<file path="src/rtl/echo_pkg.sv">
// Shared definitions for the echo FIFO output stage: the serializer FSM encoding
// and the beat-index sizing used by fifo_beat_serializer.
package echo_pkg;

  typedef enum logic {
    IDLE = 1'b0,
    SEND = 1'b1
  } state_t;

  // A single-beat word still needs a one-bit beat index.
  function automatic int idx_width(input int n);
    return (n > 1) ? $clog2(n) : 1;
  endfunction

  localparam int DEF_DATA_WIDTH = 128;
  localparam int DEF_BEAT_WIDTH = 32;
  localparam int NBEATS         = DEF_DATA_WIDTH / DEF_BEAT_WIDTH;
  localparam int BEAT_IDX_W     = idx_width(NBEATS);

endpackage

</file>
<file path="src/rtl/fifo_beat_serializer.sv">
// Pops wide words from the upstream FIFO and replays them as narrow beats,
// least-significant beat first, with zero-bubble reload and a completed-word counter.
module fifo_beat_serializer
  import echo_pkg::*;
#(
  parameter int DATA_WIDTH = 128,
  parameter int BEAT_WIDTH = 32,
  parameter int CNT_WIDTH  = 16
) (
  input  logic                  CLK,
  input  logic                  nRST,
  input  logic [DATA_WIDTH-1:0] in_first,
  input  logic                  in_first__RDY,
  output logic                  in_deq__ENA,
  input  logic                  in_deq__RDY,
  output logic                  out_enq__ENA,
  output logic [BEAT_WIDTH-1:0] out_enq_v,
  output logic                  out_enq_last,
  input  logic                  out_enq__RDY,
  output logic [CNT_WIDTH-1:0]  words_sent
);

  localparam int NB  = DATA_WIDTH / BEAT_WIDTH;
  localparam int BIW = idx_width(NB);
  localparam logic [BIW-1:0] LAST_BEAT = BIW'(NB - 1);

  state_t                  state;
  state_t                  state_next;
  logic [DATA_WIDTH-1:0]   shreg;
  logic [BIW-1:0]          beat;
  logic                    busy;
  logic                    last_xfer;
  logic                    load;

  assign busy = (state == SEND);

  always_ff @(posedge CLK or negedge nRST) begin
    if (!nRST) begin
      state <= IDLE;
    end else begin
      state <= state_next;
    end
  end

  always_comb begin
    state_next = state;
    unique case (state)
      IDLE:    if (load) state_next = SEND;
      SEND:    if (last_xfer && !load) state_next = IDLE;
      default: state_next = IDLE;
    endcase
  end

  // Load is gated by nRST so no pop can leak out while reset is held.
  always_comb begin
    out_enq__ENA = busy & out_enq__RDY;
    out_enq_last = busy & (beat == LAST_BEAT);
    out_enq_v    = shreg[BEAT_WIDTH-1:0];
    last_xfer    = out_enq__ENA & out_enq_last;
    load         = nRST & in_first__RDY & in_deq__RDY & (~busy | last_xfer);
    in_deq__ENA  = load;
  end

  always_ff @(posedge CLK or negedge nRST) begin
    if (!nRST) begin
      shreg      <= '0;
      beat       <= '0;
      words_sent <= '0;
    end else begin
      if (load) begin
        shreg <= in_first;
        beat  <= '0;
      end else if (out_enq__ENA && !out_enq_last) begin
        shreg <= shreg >> BEAT_WIDTH;
        beat  <= beat + BIW'(1);
      end
      if (last_xfer) begin
        words_sent <= words_sent + CNT_WIDTH'(1);
      end
    end
  end

endmodule
</file>
<file path="config.mk">
export PLATFORM = ihp-sg13g2
export DESIGN_NAME = fifo_beat_serializer
export DESIGN_NICKNAME = d
export VERILOG_FILES = /design/src/rtl/echo_pkg.sv /design/src/rtl/fifo_beat_serializer.sv
export SDC_FILE = /design/constraint.sdc
export NUM_CORES = 1
export LEC_CHECK = 0
export BUFFER_PORTS_ARGS = -buffer_cell sg13g2_buf_2
export CAP_MARGIN = 20
export CORE_ASPECT_RATIO = 0.9
export CORE_MARGIN = 17
export CORE_UTILIZATION = 58
export CTS_CLUSTER_DIAMETER = 120
export DETAILED_ROUTE_END_ITERATION = 6
export GPL_TIMING_DRIVEN = 0
export PLACE_DENSITY = 0.95
export SLEW_MARGIN = 0
export SYNTH_ARGS = -nofsm -noshare
export SYNTH_HDL_FRONTEND = slang
export SYNTH_SLANG_ARGS = --single-unit
</file>
<file path="constraint.sdc">
create_clock -name CLK -period 3 [get_ports CLK]
set_clock_uncertainty 0.15 [all_clocks]
set_input_delay 0.6 -clock CLK [delete_from_list [all_inputs] [get_ports CLK]]
set_output_delay 0.6 -clock CLK [all_outputs]
set_load 0.03 [all_outputs]
</file>
==> run metrics, run 1 <==
run status=finished with violations; failing checks=max-fanout violations; unrepaired setup endpoints after global routing=false; nets@finish=just over 1,000; die width=~190 um; via count=5,480; Top Family by Delay on Critical Path=buffers and inverters; Post-Route WL=slightly below 30 mm; share of cells above drive strength 1=0.306; Max Cap Viol=0; tapcell count=0; setup violators final=0; CP startpoint=nRST; Layout Cells excl Fill=901; vias in the first global route=5,680; 1st-iter DRT viols=304; leakage=446 nW; clock transition at the registers of the reported paths=0.02 ns; Worst EP arrival=2.10 ns; Core Rows=36; clock sink count=147; Crit. End Element=primary output; max-fanout violation count=1; average wire per standard cell=32.8 um; TritonCTS Buffers=49; worst slew pin tran=0.294 ns; synth warn=1; I/O Buffers=183; worst r2r src=beat[0]$_DFFE_PN0P_; CP Buf/Inv Count=10; H-tree depth=5; Synth cell types=23; Avg Cell Area, Syn=20.9 um2; Worst Reg2Reg Path Length in Cells=12; Worst EP required=2.25 ns; Pre-antenna DRT Iters=5; Hold Fails Final Rpt=0; Metal2 Routed Length=16.0 mm; Slowest-stage cell, CP=nand3_1; die footprint=32,500 um2; DR DRC count=0; period utilization=0.949; Starting Density=0.594; Root Driver=buf_8; number of diodes=0; post-route cell area=16,100 um2; Worst setup SP type=primary input; Setup crit end=in_deq__ENA; worst-path cell chain=buf_2 > buf_8 > buf_4 > nand3_1 > a21oi_2 > buf_4 > buf_2 > buf_8 > buf_2 > buf_2 > buf_4 > buf_4; Setup CP Type=primary input to primary output; grt ovf=0; sequential-to-total area share from yosys stat=0.580; largest net degree at the start of global routing=17; max-slew violations=0; peak fanout along the critical path=8; post-synthesis cell count=595; vias per cell=6.08; DR WL Metal4=about 1.5 mm; dpl cells=839; total I/O pin count=184; Slew HR=0.883; Achievable Freq=0.351 GHz; Synth Register Bits=~150; dpl hpwl=22.3 mm; area grow syn2layout=30.0%; Metal3 WL post-DR=about 12 mm; r2r endpoint=shreg[115]$_DFFE_PN0P_; fin crit period=2.85 ns; Reg2Reg Setup Slack=0.83 ns; CTS tree=built; ANT nets after route=0; number of cells on the critical path=12; CTS hold repair buffers=0; placed cell areas=14,500 um2; Hold Crit Class=flip-flop to flip-flop; PwrDens=505 nW/um2; Post-Syn Area=around 12,000 um2; min-delay src=shreg[7]$_DFFE_PN0P_; Mapped Nets=about 730; GR Util All Layers=0.123; chip height=173 um; Core Area=20,900 um2; worst skew pair latency=0.37 ns; CTS max path bufs=3; first-pass GRT wire length=about 44 mm; CP max stage delay=0.14 ns; initial antenna violation count=0; RD Place Congestion=between 0.5 and 0.6; Worst VDD drop=roughly 4.5 mV
==> cell usage in the layout (no fill, tap or decap) <==
cell type / count
xnor2_1: 13
nor3_2: 1
nand2_1: 75
buf_4: 14
nor4_2: 1
nor2_1: 4
nor3_1: 2
and3_1: 1
buf_16: 16
inv_1: 46
a21oi_2: 1
nand3_1: 8
mux2_1: 128
a21oi_1: 1
xor2_1: 3
buf_8: 39
and2_1: 3
nand4_1: 5
inv_2: 1
buf_2: 203
o21ai_1: 64
dfrbpq_1: 147
a22oi_1: 32
nand2b_1: 1
buf_1: 92
==> per-layer routing <==
layer / GRT usage / vias to the layer above / share of wire
Metal1: - / 2742 / -
Metal2: 0.334 / 2495 / 0.54
Metal3: 0.176 / 230 / 0.40
Metal4: 0.00589 / 13 / 0.050
Metal5: 0 / - / 0.0029
==> stage by stage <==
step                utilization  hold slack, ns  power (mW)  setup TNS [ns]  worst slack (ns)
detailed placement        0.694           0.124        5.82           -1.10            -0.529
CTS                       0.770           0.142        8.15               0            0.0412
global route              0.772           0.150        8.44               0            0.0303
floorplan                     -           0.122        5.21               0              1.09
global placement          0.673           0.123        5.66          -60.67            -0.982
finish                    0.772           0.141        8.14               0             0.153
==> worst min-delay path: stages, from the launching register on <==
cell and delay [ns]:
dfrbpq_1 0.17, inv_1 0.03, o21ai_1 0.05
==> cell type report <==
cell class,count,area [um2]
inverter,34,187
multi-input combinational,343,4310
clock inverter,13,70.8
clock buffer,49,1500
timing repair buffer,244,2140
sequential,147,7200
fill,785,4770
buffer,71,711
==> worst min-delay path by stage <==
| stage | cells past startpoint | to | slack (ns) |
|---|---|---|---|
| floorplan | 2 | shreg[100]$_DFFE_PN0P_ | 0.12 |
| global placement | 1 | words_sent[15]$_DFFE_PN0P_ | 0.12 |
| detailed placement | 1 | words_sent[15]$_DFFE_PN0P_ | 0.12 |
| CTS | 2 | shreg[106]$_DFFE_PN0P_ | 0.14 |
| global route | 2 | shreg[107]$_DFFE_PN0P_ | 0.15 |
| finish | 2 | shreg[7]$_DFFE_PN0P_ | 0.14 |
==> cells in the mapped netlist <==
master    count  area, um2
buf_2        19        172
buf_1        36        261
nand4_1       5       54.4
nand2b_1      1       9.07
nand2_1      75        544
inv_1        33        180
xor2_1        3       43.5
inv_2         1       7.26
nor2_1        4       29.0
a21oi_1       2       18.1
and3_1        1       12.7
mux2_1      128       2320
xnor2_1      13        189
o21ai_1      64        581
buf_4        11        160
nor3_1        2       18.1
a22oi_1      32        347
buf_8         5        118
nor4_2        1       21.8
nand3_1       8       72.6
nor3_2        1       16.3
dfrbpq_1    147       7200
and2_1        3       27.2
==> state kept, by name, indices dropped and copies added (netlist names) <==
name	count
words_sent	16
beat	2
busy	1
shreg	128
==> timing repair <==
item,4_1_cts,5_1_grt
pin swaps,0,1
endpoints found under the setup margin,1,1
setup buffers,0,1
resized for setup,8,3
==> kinds of logic (layout without fill, tap and decap cells) <==
logic type | count (synthesis) | count (layout) | share of synthesized area
flops | 147 | 147 | 0.580
mux | 128 | 128 | 0.187
buf+inv | 105 | 411 | 0.0724
simple gates | 101 | 101 | 0.0649
compound gates | 98 | 98 | 0.0762
xor+xnor | 16 | 16 | 0.0187
==> power breakdown <==
group          total [mW]  switching [mW]  internal, mW
clock network        2.30           0.707          1.59
registers            3.99           0.283          3.71
logic                1.85           0.881         0.970
(Power assumes the default switching activity.)
==> run 2: changes to the inputs <==
--- a/config.mk
+++ b/config.mk
@@ -10,9 +10,9 @@
 export CORE_ASPECT_RATIO = 0.9
 export CORE_MARGIN = 17
-export CORE_UTILIZATION = 58
+export CORE_UTILIZATION = 40
 export CTS_CLUSTER_DIAMETER = 120
 export DETAILED_ROUTE_END_ITERATION = 6
 export GPL_TIMING_DRIVEN = 0
-export PLACE_DENSITY = 0.95
+export PLACE_DENSITY = 0.7
 export SLEW_MARGIN = 0
 export SYNTH_ARGS = -nofsm -noshare
==> constraint.sdc (replaced) <==
create_clock -name CLK -period 3 [get_ports CLK]
set_clock_uncertainty 0.15 [all_clocks]
set_input_delay 0.6 -clock CLK [delete_from_list [all_inputs] [get_ports CLK]]
set_output_delay 0.6 -clock CLK [all_outputs]
set_load 0.005 [all_outputs]
==> run metrics, run 2 (same netlist as run 1, synthesis figures left out) <==
clock sink count=147 (unchanged); Worst VDD drop=8.56 mV (was 4.45 mV); Crit. End Element=primary output (unchanged); post-cts resize count=2 (was 8); max-fanout violation count=1 (unchanged); Root Driver=buf_8 (unchanged); CP Buf/Inv Count=9 (was 10); fillers=1,658 (was 785); min-delay src=words_sent[15]$_DFFE_PN0P_ (was shreg[7]$_DFFE_PN0P_); CTS max path bufs=3 (unchanged); Pwr Total=7.87 mW (was 8.14 mW); number of diodes=0 (unchanged); PwrDens=489 nW/um2 (was 505 nW/um2); Core Rows=43 (was 36); Starting Density=0.412 (was 0.594); Largest Register=shreg (unchanged); 1st-iter DRT viols=169 (was 304); max-slew violations=0 (unchanged); vias per cell=5.61 (was 6.08); die footprint=44,200 um2 (was 32,500 um2); tapcell count=0 (unchanged); RD Place Congestion=0.524 (was 0.554); Reg2Reg Setup Slack=0.85 ns (was 0.83 ns); Max Cap Viol=0 (unchanged); share of cells above drive strength 1=0.304 (was 0.306); failing checks=max-fanout violations (unchanged); Hold Fails Final Rpt=0 (unchanged); dpl cells=838 (was 839); worst skew pair latency=0.37 ns (about the same); r2r endpoint=shreg[127]$_DFFE_PN0P_ (was shreg[115]$_DFFE_PN0P_); GR Util All Layers=0.0856 (was 0.123); register area=7200 um2 (unchanged); Core Area=30,100 um2 (was 20,900 um2); Worst EP arrival=2.08 ns (was 2.10 ns); setup violators final=0 (unchanged); via count=5,039 (was 5,480); vias in the first global route=5,451 (was 5,680); grt ovf=0 (unchanged); H-tree depth=5 (unchanged); chip height=201 um (was 173 um); Worst Reg2Reg Path Length in Cells=12 (unchanged); worst r2r src=busy$_DFF_PN0_ (was beat[0]$_DFFE_PN0P_); run status=finished with violations (unchanged); leakage=996 nW (was 446 nW); Worst EP required=2.25 ns (about the same); Slew HR=0.869 (was 0.883); Slowest-stage cell, CP=buf_2 (was nand3_1); CP startpoint=nRST (unchanged); hold endpoint=words_sent[15]$_DFFE_PN0P_ (was shreg[7]$_DFFE_PN0P_); unrepaired setup endpoints after global routing=false (unchanged); TritonCTS Buffers=49 (unchanged); Setup Buffers After CTS=0 (unchanged); I/O Buffers=183 (unchanged); clock transition at the registers of the reported paths=0.02 ns (about the same); die width=220 um (was 188 um); Achievable Freq=0.353 GHz (was 0.351 GHz); Pre-antenna DRT Iters=4 (was 5); most common cell after layout, fill and taps aside=buf_2 (unchanged); CTS tree=built (unchanged); Top Family by Delay on Critical Path=buffers and inverters (unchanged); nets@finish=1,020 (was 1,023); dpl hpwl=22.9 mm (was 22.3 mm); DR DRC count=0 (unchanged); largest net degree at the start of global routing=17 (unchanged); Worst setup SP type=primary input (unchanged); Hold Crit Class=flip-flop to flip-flop (unchanged); average wire per standard cell=31.4 um (was 32.8 um); Layout Cells excl Fill=898 (was 901); commonest cells after routing, fill and taps aside=buf_2 (205), dfrbpq_1 (147), mux2_1 (128) (was buf_2 (203), dfrbpq_1 (147), mux2_1 (128)); CTS hold repair buffers=0 (unchanged); most used cell, CP=buf_2; peak fanout along the critical path=8 (unchanged); area grow syn2layout=29.5% (was 30.0%); ANT nets after route=0 (unchanged); fin crit period=2.83 ns (was 2.85 ns); period utilization=0.943 (was 0.949); Multi-input gate area=4310 um2 (about the same); Post-Route WL=28.2 mm (was 29.5 mm); total I/O pin count=184 (unchanged); CP max stage delay=0.18 ns (was 0.14 ns); biggest regs=shreg (128), words_sent (16), beat (2) (unchanged); first-pass GRT wire length=41.2 mm (was 43.7 mm); Setup CP Type=primary input to primary output (unchanged); initial antenna violation count=0 (unchanged); hold depth=1 (was 2); max reg flops=128 (unchanged); worst-path cell chain=buf_2 > buf_1 > buf_2 > nand3_1 > a21oi_1 > buf_4 > buf_2 > buf_8 > buf_2 > buf_2 > buf_2 (was buf_2 > buf_8 > buf_4 > nand3_1 > a21oi_2 > buf_4 > buf_2 > buf_8 > buf_2 > buf_2 > buf_4 > buf_4); worst slew pin tran=0.328 ns (was 0.294 ns)
[run 2: cell types whose count changed in the layout (fill, tap and decap cells not counted)]
cell,previous run,this run
a21oi_2,1,0
buf_1,92,91
a21oi_1,1,2
buf_8,39,38
buf_2,203,205
buf_4,14,11
[run 2: stage by stage]
| step | hold slack (ns) | setup WS, ns | util | setup TNS (ns) | cell area (um2) |
|---|---|---|---|---|---|
| 2_1_floorplan | 0.118 | 1.13 | - | 0 | 12400 |
| 3_3_place_gp | 0.121 | -0.958 | 0.467 | -61.64 | 14100 |
| 3_5_place_dp | 0.125 | -0.413 | 0.482 | -6.72 | 14500 |
| 4_1_cts | 0.132 | 0.0469 | 0.533 | 0 | 16100 |
| 5_1_grt | 0.153 | 0.0166 | 0.534 | 0 | 16100 |
| 6_report | 0.133 | 0.170 | 0.534 | 0 | 16100 |
[run 2: routing by layer]
metal | GRT usage | vias to the layer above | part of all wire | wire (um)
Metal1 | - | 2740 | - | -
Metal2 | 0.207 | 2214 | 0.53 | 14900
Metal3 | 0.140 | 85 | 0.45 | 12600
Metal4 | 0.00274 | 0 | 0.025 | 712
Metal5 | 0 | - | 0 | 0
[run 2: worst max-delay path by stage]
stage,end,cells after the start
detailed placement,in_deq__ENA,13
global route,in_deq__ENA,11
global placement,in_deq__ENA,7
CTS,in_deq__ENA,11
finish,in_deq__ENA,11
floorplan,in_deq__ENA,5
[run 2: area by class of cell]
type / count / area share
inverter: 34 / 0.0116
sequential: 147 / 0.448
clock buffer: 49 / 0.0936
multi-input combinational: 343 / 0.268
timing repair buffer: 241 / 0.130
clock inverter: 13 / 0.00440
buffer: 71 / 0.0443
[run 2: report_power, final]
group,switching [mW],total (mW),internal [mW]
registers,0.257,3.97,3.71
logic,0.656,1.62,0.961
clock network,0.687,2.28,1.59
==> run 3: changes to the inputs <==
ABC_AREA = 1   (was not set)
PLACE_DENSITY = 0.71   (was 0.7)
RECOVER_POWER = 25   (was not set)
==> run metrics, run 3 <==
Synth Register Bits=147 (unchanged); Core Area=29,900 um2 (was 30,100 um2); worst-path cell chain=buf_2 > buf_4 > buf_4 > nand3_1 > buf_1 > nor2_1 > buf_1 > buf_2 > buf_1 > buf_2 > buf_2 (was buf_2 > buf_1 > buf_2 > nand3_1 > a21oi_1 > buf_4 > buf_2 > buf_8 > buf_2 > buf_2 > buf_2); largest net degree at the start of global routing=17 (unchanged); unrepaired setup endpoints after global routing=false (unchanged); initial antenna violation count=0 (unchanged); tapcell count=0 (unchanged); top cells by count, synth=dfrbpq_1 (147), o21ai_1 (133), buf_1 (87), inv_1 (75), a21oi_1 (69) (was dfrbpq_1 (147), mux2_1 (128), nand2_1 (75), o21ai_1 (64), buf_1 (36)); setup violators final=0 (unchanged); commonest cells after routing, fill and taps aside=buf_2 (185), buf_1 (160), dfrbpq_1 (147) (was buf_2 (205), dfrbpq_1 (147), mux2_1 (128)); number of diodes=0 (unchanged); PwrDens=488 nW/um2 (was 489 nW/um2); first-pass GRT wire length=46.5 mm (was 41.2 mm); I/O Buffers=183 (unchanged); via count=6,169 (was 5,039); max reg flops=128 (unchanged); post-synthesis cell count=742 (was 595); failing checks=max-fanout violations (unchanged); worst slew pin tran=0.406 ns (was 0.328 ns); biggest regs=shreg (128), words_sent (16), beat (2) (unchanged); Slowest-stage cell, CP=buf_1 (was buf_2); dpl hpwl=25.4 mm (was 22.9 mm); most used cell, CP=buf_2 (unchanged); Max Cap Viol=0 (unchanged); synth warn=1 (unchanged); run status=finished with violations (unchanged); area fraction of the dominant cell type after synthesis=0.589 (was 0.580); CTS tree=built (unchanged); top_reg_cell synth=dfrbpq_1 (unchanged); 1st-iter DRT viols=361 (was 169); Slew HR=0.838 (was 0.869); Mapped Nets=875 (was 728); peak fanout along the critical path=8 (unchanged); die footprint=43,600 um2 (was 44,200 um2); Worst VDD drop=5.72 mV (was 8.56 mV); hold depth=1 (unchanged); CTS max path bufs=3 (unchanged); CP max stage delay=0.17 ns (was 0.18 ns); leakage=963 nW (was 996 nW); Core Rows=43 (unchanged); fin crit period=2.78 ns (was 2.83 ns); chip height=200 um (was 201 um); period utilization=0.928 (was 0.943); Setup Buffers After CTS=0 (unchanged); clock transition at the registers of the reported paths=0.03 ns (was 0.02 ns); ANT nets after route=0 (unchanged); Pre-antenna DRT Iters=4 (unchanged); total I/O pin count=184 (unchanged); H-tree depth=5 (unchanged); share of cells above drive strength 1=0.226 (was 0.304); sequential-to-total area share from yosys stat=0.589 (was 0.580); GR Util All Layers=0.0963 (was 0.0856); average wire per standard cell=29.7 um (was 31.4 um); Largest Register=shreg (unchanged); max-fanout violation count=1 (unchanged); hold endpoint=words_sent[15]$_DFFE_PN0P_ (unchanged); min-delay src=words_sent[15]$_DFFE_PN0P_ (unchanged); Worst Reg2Reg Path Length in Cells=11 (was 12); Avg Cell Area, Syn=16.5 um2 (was 20.9 um2); Post-Syn Area=12,200 um2 (was 12,400 um2); DR DRC count=0 (unchanged); post-route cell area=16,000 um2 (was 16,100 um2); Worst setup SP type=primary input (unchanged); Synth cell types=18 (was 23); Achievable Freq=0.359 GHz (was 0.353 GHz); worst skew pair latency=0.37 ns (about the same); area grow syn2layout=31.1% (was 29.5%); vias in the first global route=6,355 (was 5,451); placed cell areas=14,500 um2 (about the same); most common cell after layout, fill and taps aside=buf_2 (unchanged); grt ovf=0 (unchanged); TritonCTS Buffers=49 (unchanged); r2r endpoint=shreg[57]$_DFFE_PN0P_ (was shreg[127]$_DFFE_PN0P_); Starting Density=0.409 (was 0.412); fillers=1,709 (was 1,658); Crit. End Element=primary output (unchanged); nets@finish=1,186 (was 1,020); Post-Route WL=31.6 mm (was 28.2 mm); top cell type by total area after synthesis=dfrbpq_1 (unchanged); Worst EP arrival=2.03 ns (was 2.08 ns); max-slew violations=0 (unchanged); clock sink count=147 (unchanged); worst r2r src=beat[0]$_DFFE_PN0P_ (was busy$_DFF_PN0_); CTS hold repair buffers=0 (unchanged); RD Place Congestion=0.531 (was 0.524); Root Driver=buf_8 (unchanged); synth top area cells=dfrbpq_1 (59%), o21ai_1 (9.9%), buf_1 (5.2%), a21oi_1 (5.1%), nand2b_1 (4.8%) (was dfrbpq_1 (58%), mux2_1 (19%), o21ai_1 (4.7%), nand2_1 (4.4%), a22oi_1 (2.8%)); die width=218 um (was 220 um); vias per cell=5.80 (was 5.61); Hold Fails Final Rpt=0 (unchanged); Worst EP required=2.25 ns (about the same); Setup CP Type=primary input to primary output (unchanged); Reg2Reg Setup Slack=0.85 ns (about the same); most frequent cell after synthesis=dfrbpq_1 (unchanged); Pwr Total=7.82 mW (was 7.87 mW); Hold Crit Class=flip-flop to flip-flop (unchanged)
[run 3: changes by cell type after synthesis, moves of 4 or more]
cell      before  now
nand4_1        5    1
nand2b_1       1   65
buf_4         11    0
buf_8          5    0
xnor2_1       13    7
buf_1         36   87
inv_1         33   75
buf_2         19    0
a21oi_1        2   69
nand2_1       75   35
nor3_1         2   65
nor2b_1        0    5
o21ai_1       64  133
mux2_1       128    0
[run 3: worst max-delay path by stage]
stage	from	endpoint	slack (ns)	cells past startpoint
after floorplan	out_enq__RDY	in_deq__ENA	0.96	7
after global placement	nRST	in_deq__ENA	-1.32	8
after detailed placement	nRST	in_deq__ENA	-0.36	13
after CTS	nRST	in_deq__ENA	0.09	12
after global routing	out_enq__RDY	in_deq__ENA	0.04	10
final	nRST	in_deq__ENA	0.22	11
[run 3: worst max-delay path, delay by kind of cell]
kind                   cells  cell delay (ns)
buffers and inverters      9             1.22
and+or+nand+nor            2             0.20
[run 3: layer usage]
layer   vias up  wire length (um)  global-route usage
Metal1     3232                 -                   -
Metal2     2777             16400               0.238
Metal3      160             14300               0.155
Metal4        0               954             0.00175
Metal5        -                 0                   0
[run 3: per-stage QoR]
stage	hold slack (ns)	TNS [ns]	std cells	util	setup WS (ns)
finish	0.125	0	1064	0.537	0.216
global route	0.141	0	1064	0.537	0.0440
CTS	0.129	0	1065	0.537	0.0886
detailed placement	0.122	-0.474	1004	0.484	-0.360
global placement	0.119	-112.74	925	0.465	-1.32
floorplan	0.118	0	742	-	0.962
[run 3: cell families after synthesis]
family | after synthesis | synth area share
xor gates and xnor gates | 10 | 0.0119
buffers and inverters | 162 | 0.0850
AOI/OAI and AO/OA | 234 | 0.178
and+or+nand+nor | 189 | 0.136
DFF | 147 | 0.589
[run 3: timing repair]
item | CTS | global route
resized for setup | 5 | 1
endpoints found under the setup margin | 1 | 1
pin swaps | 0 | 1
[run 3: layout make-up]
class / count / area, um2 / share of cell area
plain buffers: 86 / 624 / 0.0389
flip-flops and latches: 147 / 7200 / 0.449
multi-input cells: 433 / 3980 / 0.248
clock inverters: 13 / 70.8 / 0.00441
clock buffers: 49 / 1500 / 0.0938
repair buffers: 261 / 2240 / 0.140
inverters: 75 / 408 / 0.0255
[run 3: power by group]
part           total, mW  internal (mW)  switching, mW
Combinational       1.58          0.686          0.897
Sequential          3.94           3.70          0.241
Clock               2.29           1.59          0.700
Total               7.82           5.98           1.84
